[src/rtl/dither_rgb_scheduler.sv]
// Error-diffusion dither: 24-bit RGB in, 12-bit RGB out. One shared quantizer
// is time-multiplexed over R, G and B by a five-state FSM.
module dither_rgb_scheduler #(
  parameter int unsigned THRESHOLD     = 8,
  parameter bit          DITHER_EN_RST = 1'b1
) (
  input  logic        clk,
  input  logic        rst,
  input  logic        visible,
  input  logic        dither_en,
  input  logic        in_valid,
  output logic        in_ready,
  input  logic [23:0] in_rgb,
  output logic        out_valid,
  input  logic        out_ready,
  output logic [11:0] out_rgb,
  output logic        busy
);

  typedef enum logic [2:0] {IDLE, CH_R, CH_G, CH_B, OUT} state_t;

  state_t             state_q, state_d;
  logic [23:0]        pix_q, pix_d;
  logic               den_q, den_d;
  logic signed [5:0]  err_r_q, err_r_d;
  logic signed [5:0]  err_g_q, err_g_d;
  logic signed [5:0]  err_b_q, err_b_d;
  logic [11:0]        out_rgb_q, out_rgb_d;

  logic [7:0]         ch_pix;
  logic signed [5:0]  ch_err;
  logic signed [5:0]  err_use;
  logic signed [9:0]  sum;
  logic [7:0]         sat;
  logic [3:0]         qn;
  logic signed [5:0]  err_new;

  always_ff @(posedge clk) begin
    if (rst) begin
      state_q   <= IDLE;
      pix_q     <= '0;
      den_q     <= DITHER_EN_RST;
      err_r_q   <= '0;
      err_g_q   <= '0;
      err_b_q   <= '0;
      out_rgb_q <= '0;
    end else begin
      state_q   <= state_d;
      pix_q     <= pix_d;
      den_q     <= den_d;
      err_r_q   <= err_r_d;
      err_g_q   <= err_g_d;
      err_b_q   <= err_b_d;
      out_rgb_q <= out_rgb_d;
    end
  end

  always_comb begin
    state_d = state_q;
    unique case (state_q)
      IDLE:    if (in_valid) state_d = CH_R;
      CH_R:    state_d = CH_G;
      CH_G:    state_d = CH_B;
      CH_B:    state_d = OUT;
      OUT:     if (out_ready) state_d = IDLE;
      default: state_d = IDLE;
    endcase
  end

  // Shared quantizer: operand mux by state, then add/clamp/round.
  always_comb begin
    ch_pix = '0;
    ch_err = '0;
    unique case (state_q)
      CH_R:    begin ch_pix = pix_q[23:16]; ch_err = err_r_q; end
      CH_G:    begin ch_pix = pix_q[15:8];  ch_err = err_g_q; end
      CH_B:    begin ch_pix = pix_q[7:0];   ch_err = err_b_q; end
      default: begin ch_pix = '0;           ch_err = '0;      end
    endcase
    err_use = (den_q && visible) ? ch_err : '0;
    sum = signed'({2'b00, ch_pix}) + signed'({{4{err_use[5]}}, err_use});
    if (sum < 0)
      sat = '0;
    else if (sum > 10'sd255)
      sat = '1;
    else
      sat = sum[7:0];
    if (({1'b0, sat[3:0]} >= 5'(THRESHOLD)) && (sat[7:4] != 4'hF))
      qn = sat[7:4] + 4'd1;
    else
      qn = sat[7:4];
    // Residual lies in -8..15, so the low six bits of sat - 16*qn are exact.
    err_new = den_q ? signed'(sat[5:0] - {qn[1:0], 4'b0000}) : '0;
  end

  always_comb begin
    pix_d     = pix_q;
    den_d     = den_q;
    err_r_d   = err_r_q;
    err_g_d   = err_g_q;
    err_b_d   = err_b_q;
    out_rgb_d = out_rgb_q;
    unique case (state_q)
      IDLE: if (in_valid) begin
        pix_d = in_rgb;
        den_d = dither_en;
      end
      CH_R: begin err_r_d = err_new; out_rgb_d[11:8] = qn; end
      CH_G: begin err_g_d = err_new; out_rgb_d[7:4]  = qn; end
      CH_B: begin err_b_d = err_new; out_rgb_d[3:0]  = qn; end
      default: ;
    endcase
    // Blanking wins over any same-cycle channel update.
    if (!visible) begin
      err_r_d = '0;
      err_g_d = '0;
      err_b_d = '0;
    end
  end

  always_comb begin
    in_ready  = (state_q == IDLE) && !rst;
    out_valid = (state_q == OUT);
    busy      = (state_q != IDLE);
    out_rgb   = out_rgb_q;
  end

endmodule

[config.mk]
export PLATFORM = ihp-sg13g2
export DESIGN_NAME = dither_rgb_scheduler
export DESIGN_NICKNAME = d
export VERILOG_FILES = /design/src/rtl/dither_rgb_scheduler.sv
export SDC_FILE = /design/constraint.sdc
export NUM_CORES = 1
export LEC_CHECK = 0
export BUFFER_PORTS_ARGS = -buffer_cell sg13g2_buf_4
export CORE_MARGIN = 25
export CORE_UTILIZATION = 32
export DETAILED_ROUTE_END_ITERATION = 12
export PLACE_DENSITY = 0.48
export SYNTH_ARGS = -nofsm -noshare
export SYNTH_HDL_FRONTEND = slang
export SYNTH_SLANG_ARGS = --single-unit
[constraint.sdc]
create_clock -name clk -period 2.2 [get_ports clk]
set_clock_uncertainty 0.1 [all_clocks]
set_input_delay 0.22 -clock clk [delete_from_list [all_inputs] [get_ports clk]]
set_output_delay 0.22 -clock clk [all_outputs]
set_load 0.02 [all_outputs]
==> results of run 1 <==
## layout by cell type, fill, tap and decap left out, types with 2 or more instances in the layout
master,netlist,routed
sg13g2_dfrbpq_1,55,53
sg13g2_a22oi_1,15,15
sg13g2_a21o_1,5,5
sg13g2_nand3b_1,3,3
sg13g2_or3_1,4,4
sg13g2_mux2_1,23,23
sg13g2_inv_1,11,12
sg13g2_a21oi_1,49,45
sg13g2_nand2_1,90,89
sg13g2_buf_1,18,85
sg13g2_a221oi_1,7,7
sg13g2_nor3_2,1,3
sg13g2_nand3_1,6,6
sg13g2_nor4_2,1,3
sg13g2_tiehi,1,55
sg13g2_nand4_1,2,2
sg13g2_nor3_1,14,12
sg13g2_buf_2,2,16
sg13g2_nor2_1,23,22
sg13g2_dfrbpq_2,0,2
sg13g2_nand2b_1,5,5
sg13g2_and2_1,17,17
sg13g2_and3_1,2,2
sg13g2_nor2b_1,12,12
sg13g2_nor2b_2,2,2
sg13g2_a21oi_2,1,5
sg13g2_xnor2_1,3,3
sg13g2_buf_4,2,54
sg13g2_xor2_1,5,5
sg13g2_o21ai_1,18,18
sg13g2_or2_1,6,6
## registers in the layout, summed over array words and instances (netlist names)
name	cells
den_q	1
err_b_q	5
err_g_q	5
err_r_q	5
out_rgb	12
pix_q	24
state_q	3
## through the flow
step / instance area [sq um] / utilization [%] / worst slack (ns) / total power, mW / hold slack [ns]
global route: 7930 / 42.3 / -0.282 / 2.20 / 0.0137
global placement: 7640 / 40.8 / -0.112 / 1.73 / 0.190
CTS: 7870 / 42.0 / -0.0549 / 2.12 / 0.0275
floorplan: 6510 / - / 0.0465 / 1.61 / 0.174
detailed placement: 7640 / 40.8 / -0.152 / 1.73 / 0.191
finish: 7930 / 42.3 / -0.0969 / 2.10 / 0.0455
## final timing paths
kind / endpoint / cells past startpoint / startpoint / slack [ns]
worst min register to register: err_g_q[3] / 2 / err_g_q[3] / 0.20
worst min-delay path: pix_q[0] / 3 / in_rgb[0] / 0.05
worst max-delay path: out_rgb[10] / 16 / state_q[0] / -0.1
worst max register to register: out_rgb[10] / 16 / state_q[0] / -0.1
## layout make-up
type / count / area share, %
clock inverters: 1 / 0.0687
tie cells: 55 / 5.04
multi-input cells: 320 / 40.3
clock buffers: 9 / 1.65
flip-flops and latches: 55 / 34.0
repair buffers: 147 / 18.2
inverters: 11 / 0.755
## metal layers
metal / track usage, % / share of wire, % / wire, um
Metal5: 0 / 0 / 0
Metal4: 0 / 0.87 / 113
Metal3: 8.31 / 45 / 5770
Metal2: 12.1 / 54 / 7040
## repair_timing
item / CTS / global route
hold buffers: 0 / 0
setup buffers: 8 / 2
setup endpoints to repair: 19 / 27
pin swaps: 12 / 13
resized for setup: 7 / 9
## power by group through the flow
stage / clock network (mW) / logic (mW) / registers, mW
6_report: 0.389 / 0.301 / 1.41
5_1_grt: 0.446 / 0.338 / 1.41
4_1_cts: 0.408 / 0.301 / 1.41
3_5_place_dp: 0 / 0.294 / 1.43
3_3_place_gp: 0 / 0.293 / 1.43
2_1_floorplan: 0 / 0.179 / 1.43
## cell families (layout without fill, tap and decap cells)
family / count (synthesis) / after routing / synth area share (%)
muxes: 24 / 24 / 7.15
xor gates and xnor gates: 8 / 8 / 1.90
other: 1 / 55 / 0.119
and+or+nand+nor: 193 / 193 / 26.6
AOI/OAI and AO/OA: 95 / 95 / 15.5
buffers and inverters: 35 / 168 / 4.66
DFF: 55 / 55 / 44.1
## worst max-delay path: cells and delay by family, from the launching register on
family	cells	cell delay, ns
AO/OA/AOI/OAI	5	0.64
buffers and inverters	5	0.53
flip-flops	1	0.20
AND/OR/NAND/NOR	6	0.68
==> impl_metrics.csv, run 1 <==
group,metric,value,unit
status,run_status,"finished, violations left",
status,violations,"negative setup slack",
grt,first_global_vias,3358,
timing,slew_at_the_pin_with_the_worst_max_slew_slack,0.289,ns
yosys,syn_area,0.00612,sq mm
timing,final_critical_path_setup_slack,-0.0969,ns
route,num_vias,3184,
placed_design,gp_congestion,0.474,
yosys,synthFlopType,"sg13g2_dfrbpq_1",
cells_and_area,register_area,0.00270,sq mm
timing,finalHoldViolations,0,
floorplanning,die_width,188,um
setup_path,timing.critical_path.arrival,2.29,ns
timing,min_period,2.30,ns
placed_design,dp.cells,578,
yosys,post_synth_most_frequent_cells,"90 x sg13g2_nand2_1, 55 x sg13g2_dfrbpq_1, 49 x sg13g2_a21oi_1",
cells_and_area,multi_input_comb_area,0.00320,sq mm
clock_tree,cts_num_sinks,55,
grt,initial_antenna_violation_count,0,
floorplanning,num_tap_cells,0,
clock_tree,worst_setup_hold_path_clk_slew,0.05,ns
placed_design,portBuffers,44,
pwr,power.leakage,702,nW
timing,finalCritPeriodShare,104,%
cells_and_area,fillers,1221,
pwr,power_share_of_the_sequential_group,67.2,%
timing,max_clock_freq,435,MHz
grt,grt_first_pass_wirelength,20800,um
cells_and_area,fin_nets,629,
pwr,power_density,265,mW/mm^2
yosys,syn_area_per_cell,14.9,sq um
yosys,synth_seq_area_share,44.1,%
timing,timing.max_slew.rel_slack,88.5,%
clock_tree,bufs_on_longest_clock_path,2,
floorplanning,die_height,188,um
yosys,synth-seq-cells,55,
cells_and_area,layout-area-overhead-vs-synth,29.6,%
route,wire_per_inst,21.6,um
setup_path,critPathKind,"reg2reg",
timing,finalSetupTns,-0.573,ns
timing,timing.final.setup_violations,9,
setup_path,cp_cell_instances,"buf_2 > nor2b_2 > buf_2 > a22oi_1 > or3_1 > a221oi_1 > buf_1 > buf_1 > nand3_1 > nand2_1 > a21oi_1 > a221oi_1 > buf_2 > and4_1 > nor3_1 > a221oi_1",
setup_path,cp_capture_type,"flop",
grt,globalRouteTotalUtil,5.00,%
route,drc_errors,0,
yosys,synth_most_common_cell,"sg13g2_nand2_1",
route,drt_wl_total,12900,um
yosys,synth.distinct_cells,35,
floorplanning,initial_core_util,32.6,%
cells_and_area,layout-drive-gt1-share,14.9,%
yosys,yosys_warnings,1,
timing,fanout_violations,0,
route,antenna_violating_nets_post_route,0,
yosys,synth_top_cell_area_share,44.1,%
timing,unrepaired_setup_endpoints_after_global_routing,"yes",
placed_design,dpl.hpwl,10600,um
route,initial_drt_pass_iterations,4,
floorplanning,floorplan.io_pins,45,
floorplanning,row_count,36,
setup_path,slowest_stage,"sg13g2_dfrbpq_2",
pwr,vdd.ir_drop.worst,3990,uV
clock_tree,number_of_levels_in_the_clock_h_tree,3,
setup_path,worst_setup_path_start_kind,"flop",
clock_tree,tritoncts,"built",
yosys,synth_top_area_cell,"sg13g2_dfrbpq_1",
setup_path,max_stage_delay,0.20,ns
pwr,netSwitchingPower,0.414,mW
yosys,synthCells,411,
setup_path,required,2.19,ns
setup_path,cp_max_fo,5,
floorplanning,floorplan.core_area,0.0187,sq mm
route,drtIter0Drc,118,
yosys,synth.area.top_cells,"sg13g2_dfrbpq_1 44%, sg13g2_nand2_1 11%, sg13g2_a21oi_1 7.3%, sg13g2_mux2_1 6.8%, sg13g2_nor2_1 2.7%",
min_path,holdCritPathClass,"in2reg",
pwr,p_clk_share,18.5,%
pwr,proportion_of_power_drawn_by_combinational_gates,14.3,%
cells_and_area,diodes,0,
cells_and_area,final_non_filler_cells,598,
run,cap_viol_max_count,0,
clock_tree,cts_buffers,9,
clock_tree,clock_tree.root_cell,"sg13g2_buf_4",
timing,finalMaxSlewViolations,0,
floorplanning,die_area,0.0354,sq mm
pwr,switching_share,19.7,%
grt,grt_start_max_net_pins,9,
route,via_per_inst,5.32,
pwr,power.internal,1.69,mW
grt,grt_remaining_overflow,0,
clock_tree,clk_latency,0.24,ns
Note: power is estimated with default switching activity, not from simulation.
==> run 2, diff against run 1 <==
--- a/config.mk
+++ b/config.mk
@@ -6,6 +6,7 @@
 export NUM_CORES = 1
 export LEC_CHECK = 0
 export BUFFER_PORTS_ARGS = -buffer_cell sg13g2_buf_4
+export CORE_ASPECT_RATIO = 1.2
 export CORE_MARGIN = 25
 export CORE_UTILIZATION = 32
 export DETAILED_ROUTE_END_ITERATION = 12
==> run 2 against run 1 <==
  * The run still ends with negative setup slack unresolved
  * Critical path depth down 3
  * Non-clock buffer count up 3
  * Utilization up 1.5 points
  * Sequential cell count unchanged
  * Register-to-register slack worse by 0.03 ns
  * Clock power up 42%
  * Combinational power up 2%
  * First-iteration DRC count up 19%
  * Worst setup slack worse by 0.034 ns
  * Final cell count up 0.50%
  * Sequential power about the same
  * Critical path type unchanged
==> impl_metrics.csv, run 2 (synthesis results as in run 1) <==
group,metric,value,unit
cells_and_area,fin_nets,632,
setup_path,cp_max_fo,6,
route,wire_per_inst,22.3,um
grt,first_global_vias,3430,
route,num_vias,3277,
pwr,power.leakage,682,nW
pwr,p_clk_share,24.2,%
timing,finalHoldViolations,0,
route,via_per_inst,5.45,
grt,grt_remaining_overflow,0,
route,antenna_violating_nets_post_route,0,
setup_path,worst_flop_to_flop_path_startpoint,"state_q[1]",
clock_tree,cts_buffers,9,
clock_tree,cts_num_sinks,55,
setup_path,slowest_stage,"sg13g2_and4_2",
cells_and_area,number_of_flip_flops_under_the_largest_register_name,24,
floorplanning,floorplan.core_area,0.0185,sq mm
timing,fanout_violations,0,
setup_path,required,2.14,ns
clock_tree,bufs_on_longest_clock_path,2,
timing,timing.max_slew.rel_slack,89.8,%
pwr,power_density,281,mW/mm^2
route,metal2Wirelength,7150,um
placed_design,gp_congestion,0.500,
clock_tree,clock_tree.root_cell,"sg13g2_buf_8",
setup_path,critPathKind,"reg2reg",
route,drc_errors,0,
route,drt_wl_total,13400,um
floorplanning,row_count,39,
floorplanning,die_height,201,um
grt,grt_start_max_net_pins,9,
setup_path,cp_capture_type,"flop",
setup_path,worst_reg2reg_endpoint,"out_rgb[2]",
pwr,netSwitchingPower,0.430,mW
timing,slew_at_the_pin_with_the_worst_max_slew_slack,0.255,ns
route,metal3WireLength,6010,um
pwr,total_power,2.28,mW
timing,max_clock_freq,429,MHz
cells_and_area,layout.cells.most_common_list,"88 x sg13g2_nand2_1, 85 x sg13g2_buf_1, 55 x sg13g2_tiehi",
clock_tree,tritoncts,"built",
floorplanning,die_area,0.0355,sq mm
clock_tree,number_of_levels_in_the_clock_h_tree,3,
clock_tree,cts_hold_buffers,0,
floorplanning,num_tap_cells,0,
timing,timing.final.setup_violations,12,
timing,finalSetupTns,-0.916,ns
cells_and_area,diodes,0,
cells_and_area,multi_input_comb_area,0.00325,sq mm
min_path,min_to,"pix_q[21]",
setup_path,max_stage_delay,0.24,ns
pwr,vdd.ir_drop.worst,4510,uV
route,initial_drt_pass_iterations,4,
pwr,proportion_of_power_drawn_by_combinational_gates,13.4,%
pwr,power_share_of_the_sequential_group,62.3,%
min_path,worstHoldPathCells,2,
grt,initial_antenna_violation_count,0,
cells_and_area,final_non_filler_cells,601,
grt,grt_first_pass_wirelength,21200,um
cells_and_area,register_with_the_highest_flop_count,"pix_q",
placed_design,dp.cells,575,
cells_and_area,commonest_non_fill_non_tap_cell_in_the_layout,"sg13g2_nand2_1",
placed_design,portBuffers,44,
setup_path,reg2reg_depth,13,
timing,finalCritPeriodShare,106,%
cells_and_area,layout-drive-gt1-share,17.1,%
min_path,holdCritPathClass,"in2reg",
setup_path,critical-path-top-cell-by-count,"sg13g2_mux2_1",
placed_design,dp_worst_setup_slack,-0.177,ns
route,drtIter0Drc,141,
cells_and_area,fillers,1194,
status,run_status,"finished, violations left",
route,metal4RoutedLength,240,um
timing,finalMaxSlewViolations,0,
floorplanning,initial_core_util,33.0,%
pwr,power.internal,1.85,mW
setup_path,r2r_slack,-0.13,ns
setup_path,worst_setup_path_start_kind,"flop",
min_path,worstHoldStart,"rst",
floorplanning,die_width,176,um
floorplanning,floorplan.io_pins,45,
placed_design,dpl.hpwl,10700,um
pwr,switching_share,18.9,%
setup_path,timing.critical_path.arrival,2.28,ns
setup_path,cp_cell_instances,"buf_1 > mux2_1 > a22oi_1 > a21o_1 > nor3_1 > a221oi_1 > buf_2 > mux2_1 > mux2_1 > a21oi_2 > and4_2 > nor3_2 > a221oi_1",
clock_tree,worst_setup_hold_path_clk_slew,0.04,ns
grt,globalRouteTotalUtil,5.27,%
cells_and_area,finalCoreUtilization,43.8,%
clock_tree,clk_latency,0.19,ns
run,cap_viol_max_count,0,
status,violations,"negative setup slack",
timing,min_period,2.33,ns
cells_and_area,register_area,0.00270,sq mm
timing,final_critical_path_setup_slack,-0.131,ns
timing,unrepaired_setup_endpoints_after_global_routing,"yes",
cells_and_area,layout-area-overhead-vs-synth,32.6,%
run 2: cell types whose count changed in the layout (fill, tap and decap cells not counted), sizes merged:
| cell | change |
|---|---|
| buf | +3 |
run 2: power groups by stage:
stage / Sequential (mW) / Combinational (mW) / Clock, mW
after floorplan: 1.43 / 0.179 / 0
after global placement: 1.43 / 0.295 / 0
after detailed placement: 1.44 / 0.296 / 0
after CTS: 1.42 / 0.302 / 0.577
after global routing: 1.42 / 0.343 / 0.607
final: 1.42 / 0.307 / 0.552
run 2: routing by layer:
layer   track usage, %  part of all wire (%)  vias up
Metal5               0                     0        -
Metal4               0                   1.8        0
Metal3            8.32                    45       41
Metal2            13.4                    53     1450
Metal1               -                     -     1786
run 2: cell type report:
class | instances | share of cell area [%]
tie | 55 | 4.92
multi-input combinational | 320 | 40.1
inverter | 11 | 0.738
clock inverter | 1 | 0.0671
sequential | 55 | 33.2
clock buffer | 9 | 2.62
timing repair buffer | 150 | 18.4
run 2: what timing repair did:
action | in CTS | in global routing
setup endpoints to repair | 24 | 27
pin swaps | 14 | 10
setup buffers | 9 | 8
resized for setup | 9 | 19
run 2: worst max-delay path by stage:
stage                        endpoint  cells past startpoint  startpoint  slack [ns]
after floorplan           out_rgb[11]                     12  state_q[1]        0.05
after global placement     out_rgb[4]                     13  state_q[1]       -0.11
after detailed placement   out_rgb[2]                     12  state_q[1]       -0.18
after CTS                  out_rgb[2]                     14  state_q[1]       -0.05
after global routing       out_rgb[2]                     15  state_q[1]       -0.24
final                      out_rgb[2]                     13  state_q[1]       -0.13
run 2: metrics by stage:
| stage | hold WS [ns] | cell area [sq um] |
|---|---|---|
| finish | 0.0864 | 8110 |
| global route | 0.0816 | 8110 |
| CTS | 0.0802 | 7980 |
| detailed placement | 0.192 | 7640 |
| global placement | 0.189 | 7640 |
| floorplan | 0.174 | 6510 |
run 2: critical path, delay by kind of cell (launching register included):
kind | cells | cell delay [ns]
AOI/OAI and AO/OA | 5 | 0.82
muxes | 3 | 0.49
and+or+nand+nor | 3 | 0.34
DFF | 1 | 0.22
buffers and inverters | 2 | 0.22
==> run 3, diff against run 2 <==
--- a/config.mk
+++ b/config.mk
@@ -11,6 +11,7 @@
 export CORE_UTILIZATION = 32
 export DETAILED_ROUTE_END_ITERATION = 12
 export PLACE_DENSITY = 0.48
+export RECOVER_POWER = 100
 export SYNTH_ARGS = -nofsm -noshare
 export SYNTH_HDL_FRONTEND = slang
 export SYNTH_SLANG_ARGS = --single-unit
==> run 3 against run 2 <==
  * The flow still finishes with violations (negative setup slack)
  * Wire length up 0.10%
  * Critical path depth did not move
  * Utilization shrank 0.60 points
  * Register-to-register slack hardly changed
  * Via count increased by 0.64%
  * Hold slack is essentially flat
==> impl_metrics.csv, run 3 (synthesis results as in run 1) <==
group,metric,value,unit
route,drtIter0Drc,140,
setup_path,timing.critical_path.arrival,2.27,ns
floorplanning,die_height,201,um
cells_and_area,layout-area-overhead-vs-synth,30.8,%
pwr,power.leakage,684,nW
setup_path,cp_max_fo,6,
clock_tree,clock_tree.root_cell,"sg13g2_buf_8",
floorplanning,floorplan.io_pins,45,
route,wire_per_inst,22.3,um
cells_and_area,layout-drive-gt1-share,14.5,%
clock_tree,tritoncts,"built",
clock_tree,number_of_levels_in_the_clock_h_tree,3,
pwr,power.internal,1.84,mW
cells_and_area,fillers,1207,
pwr,power_density,284,mW/mm^2
timing,min_period,2.33,ns
route,drt_wl_total,13400,um
route,initial_drt_pass_iterations,4,
cells_and_area,layout.cells.most_common_list,"101 x sg13g2_buf_1, 88 x sg13g2_nand2_1, 55 x sg13g2_tiehi",
route,drc_errors,0,
clock_tree,cts_num_sinks,55,
cells_and_area,final_non_filler_cells,601,
setup_path,critPathTopFamily,"compound AO/OA/AOI/OAI gates",
timing,finalHoldViolations,0,
pwr,switching_share,18.8,%
clock_tree,bufs_on_longest_clock_path,2,
timing,finalSetupTns,-0.922,ns
pwr,proportion_of_power_drawn_by_combinational_gates,13.2,%
status,violations,"negative setup slack",
grt,first_global_vias,3430,
floorplanning,die_area,0.0355,sq mm
grt,grt_remaining_overflow,0,
route,via_per_inst,5.49,
placed_design,portBuffers,44,
setup_path,slowest_stage,"sg13g2_and4_2",
cells_and_area,register_with_the_highest_flop_count,"pix_q",
setup_path,cp_cell_instances,"buf_1 > mux2_1 > a22oi_1 > a21o_1 > nor3_1 > a221oi_1 > buf_2 > mux2_1 > mux2_1 > a21oi_2 > and4_2 > nor3_2 > a221oi_1",
route,num_vias,3298,
setup_path,critical-path-top-cell-by-count,"sg13g2_mux2_1",
grt,grt_first_pass_wirelength,21200,um
timing,fanout_violations,0,
floorplanning,floorplan.core_area,0.0185,sq mm
timing,timing.final.setup_violations,12,
floorplanning,row_count,39,
placed_design,gp_congestion,0.500,
timing,unrepaired_setup_endpoints_after_global_routing,"yes",
floorplanning,num_tap_cells,0,
setup_path,timing.critical_path.buf_inv,2,
pwr,netSwitchingPower,0.427,mW
grt,globalRouteTotalUtil,5.27,%
run,cap_viol_max_count,0,
placed_design,dpl.hpwl,10700,um
pwr,power_share_of_the_sequential_group,62.6,%
cells_and_area,commonest_non_fill_non_tap_cell_in_the_layout,"sg13g2_buf_1",
timing,finalMaxSlewViolations,0,
setup_path,critPathKind,"reg2reg",
min_path,holdCritPathClass,"in2reg",
timing,timing.max_slew.rel_slack,89.8,%
timing,finalCritPeriodShare,106,%
cells_and_area,number_of_flip_flops_under_the_largest_register_name,24,
floorplanning,die_width,176,um
status,run_status,"finished, violations left",
timing,slew_at_the_pin_with_the_worst_max_slew_slack,0.256,ns
pwr,total_power,2.27,mW
clock_tree,cts_buffers,9,
timing,holdWs,0.0866,ns
pwr,p_clk_share,24.2,%
grt,grt_start_max_net_pins,9,
setup_path,max_stage_delay,0.24,ns
timing,max_clock_freq,429,MHz
floorplanning,initial_core_util,33.0,%
placed_design,dp_worst_setup_slack,-0.177,ns
clock_tree,clk_latency,0.18,ns
clock_tree,worst_setup_hold_path_clk_slew,0.04,ns
cells_and_area,fin_nets,632,
setup_path,cp_capture_type,"flop",
setup_path,required,2.14,ns
cells_and_area,diodes,0,
pwr,vdd.ir_drop.worst,5120,uV
placed_design,dp.cells,575,
grt,initial_antenna_violation_count,0,
setup_path,worst_setup_path_start_kind,"flop",
timing,final_critical_path_setup_slack,-0.130,ns
route,antenna_violating_nets_post_route,0,
run 3: cell types whose count changed in the layout (fill, tap and decap cells not counted):
cell          delta
sg13g2_buf_4    -15
sg13g2_buf_1    +16
sg13g2_buf_2     -1
run 3: area by class of cell:
class	instances	area [sq um]	area share, %
Tie cell	55	399	4.99
Sequential cell	55	2700	33.7
Clock inverter	1	5.44	0.0680
Multi-Input combinational cell	320	3250	40.6
Inverter	11	59.9	0.748
Clock buffer	9	212	2.65
Timing Repair Buffer	150	1380	17.2
run 3: worst paths after layout:
check / startpoint / end / slack, ns / cells after the start
max: state_q[1] / out_rgb[2] / -0.13 / 13
min: rst / pix_q[21] / 0.09 / 2
max reg2reg: state_q[1] / out_rgb[2] / -0.13 / 13
min reg2reg: pix_q[4] / pix_q[4] / 0.20 / 2
run 3: metal layers:
layer	global-route usage, %	vias to the layer above	wire, um
Metal5	0	-	0
Metal4	0	0	345
Metal3	8.32	55	6040
Metal2	13.4	1458	7040
Metal1	-	1785	-
run 3: timing repair:
item                       4_1_cts  5_1_grt
hold buffers                     0        0
setup endpoints to repair       24       27
setup buffers                    9        8
pin swaps                       14       10
gates cloned                     0        0
gates resized for setup          9       19
run 3: through the flow:
step | instance area, sq um | util, %
3_3_place_gp | 7640 | 41.2
2_1_floorplan | 6510 | -
6_report | 8000 | 43.2
4_1_cts | 7980 | 43.1
3_5_place_dp | 7640 | 41.2
5_1_grt | 8000 | 43.2
run 3: power groups by stage:
stage	clock (mW)	combinational [mW]	sequential [mW]
after floorplan	0	0.179	1.43
after global placement	0	0.295	1.43
after detailed placement	0	0.296	1.44
after CTS	0.577	0.302	1.42
after global routing	0.607	0.337	1.42
final	0.549	0.300	1.42
run 3: worst reg2reg max path, delay by kind of cell, from the launching register on:
kind                   cells  stage delay (ns)
buffers and inverters      2             0.22
DFF                        1             0.22
AOI/OAI and AO/OA          5             0.82
and+or+nand+nor            3             0.35
muxes                      3             0.49
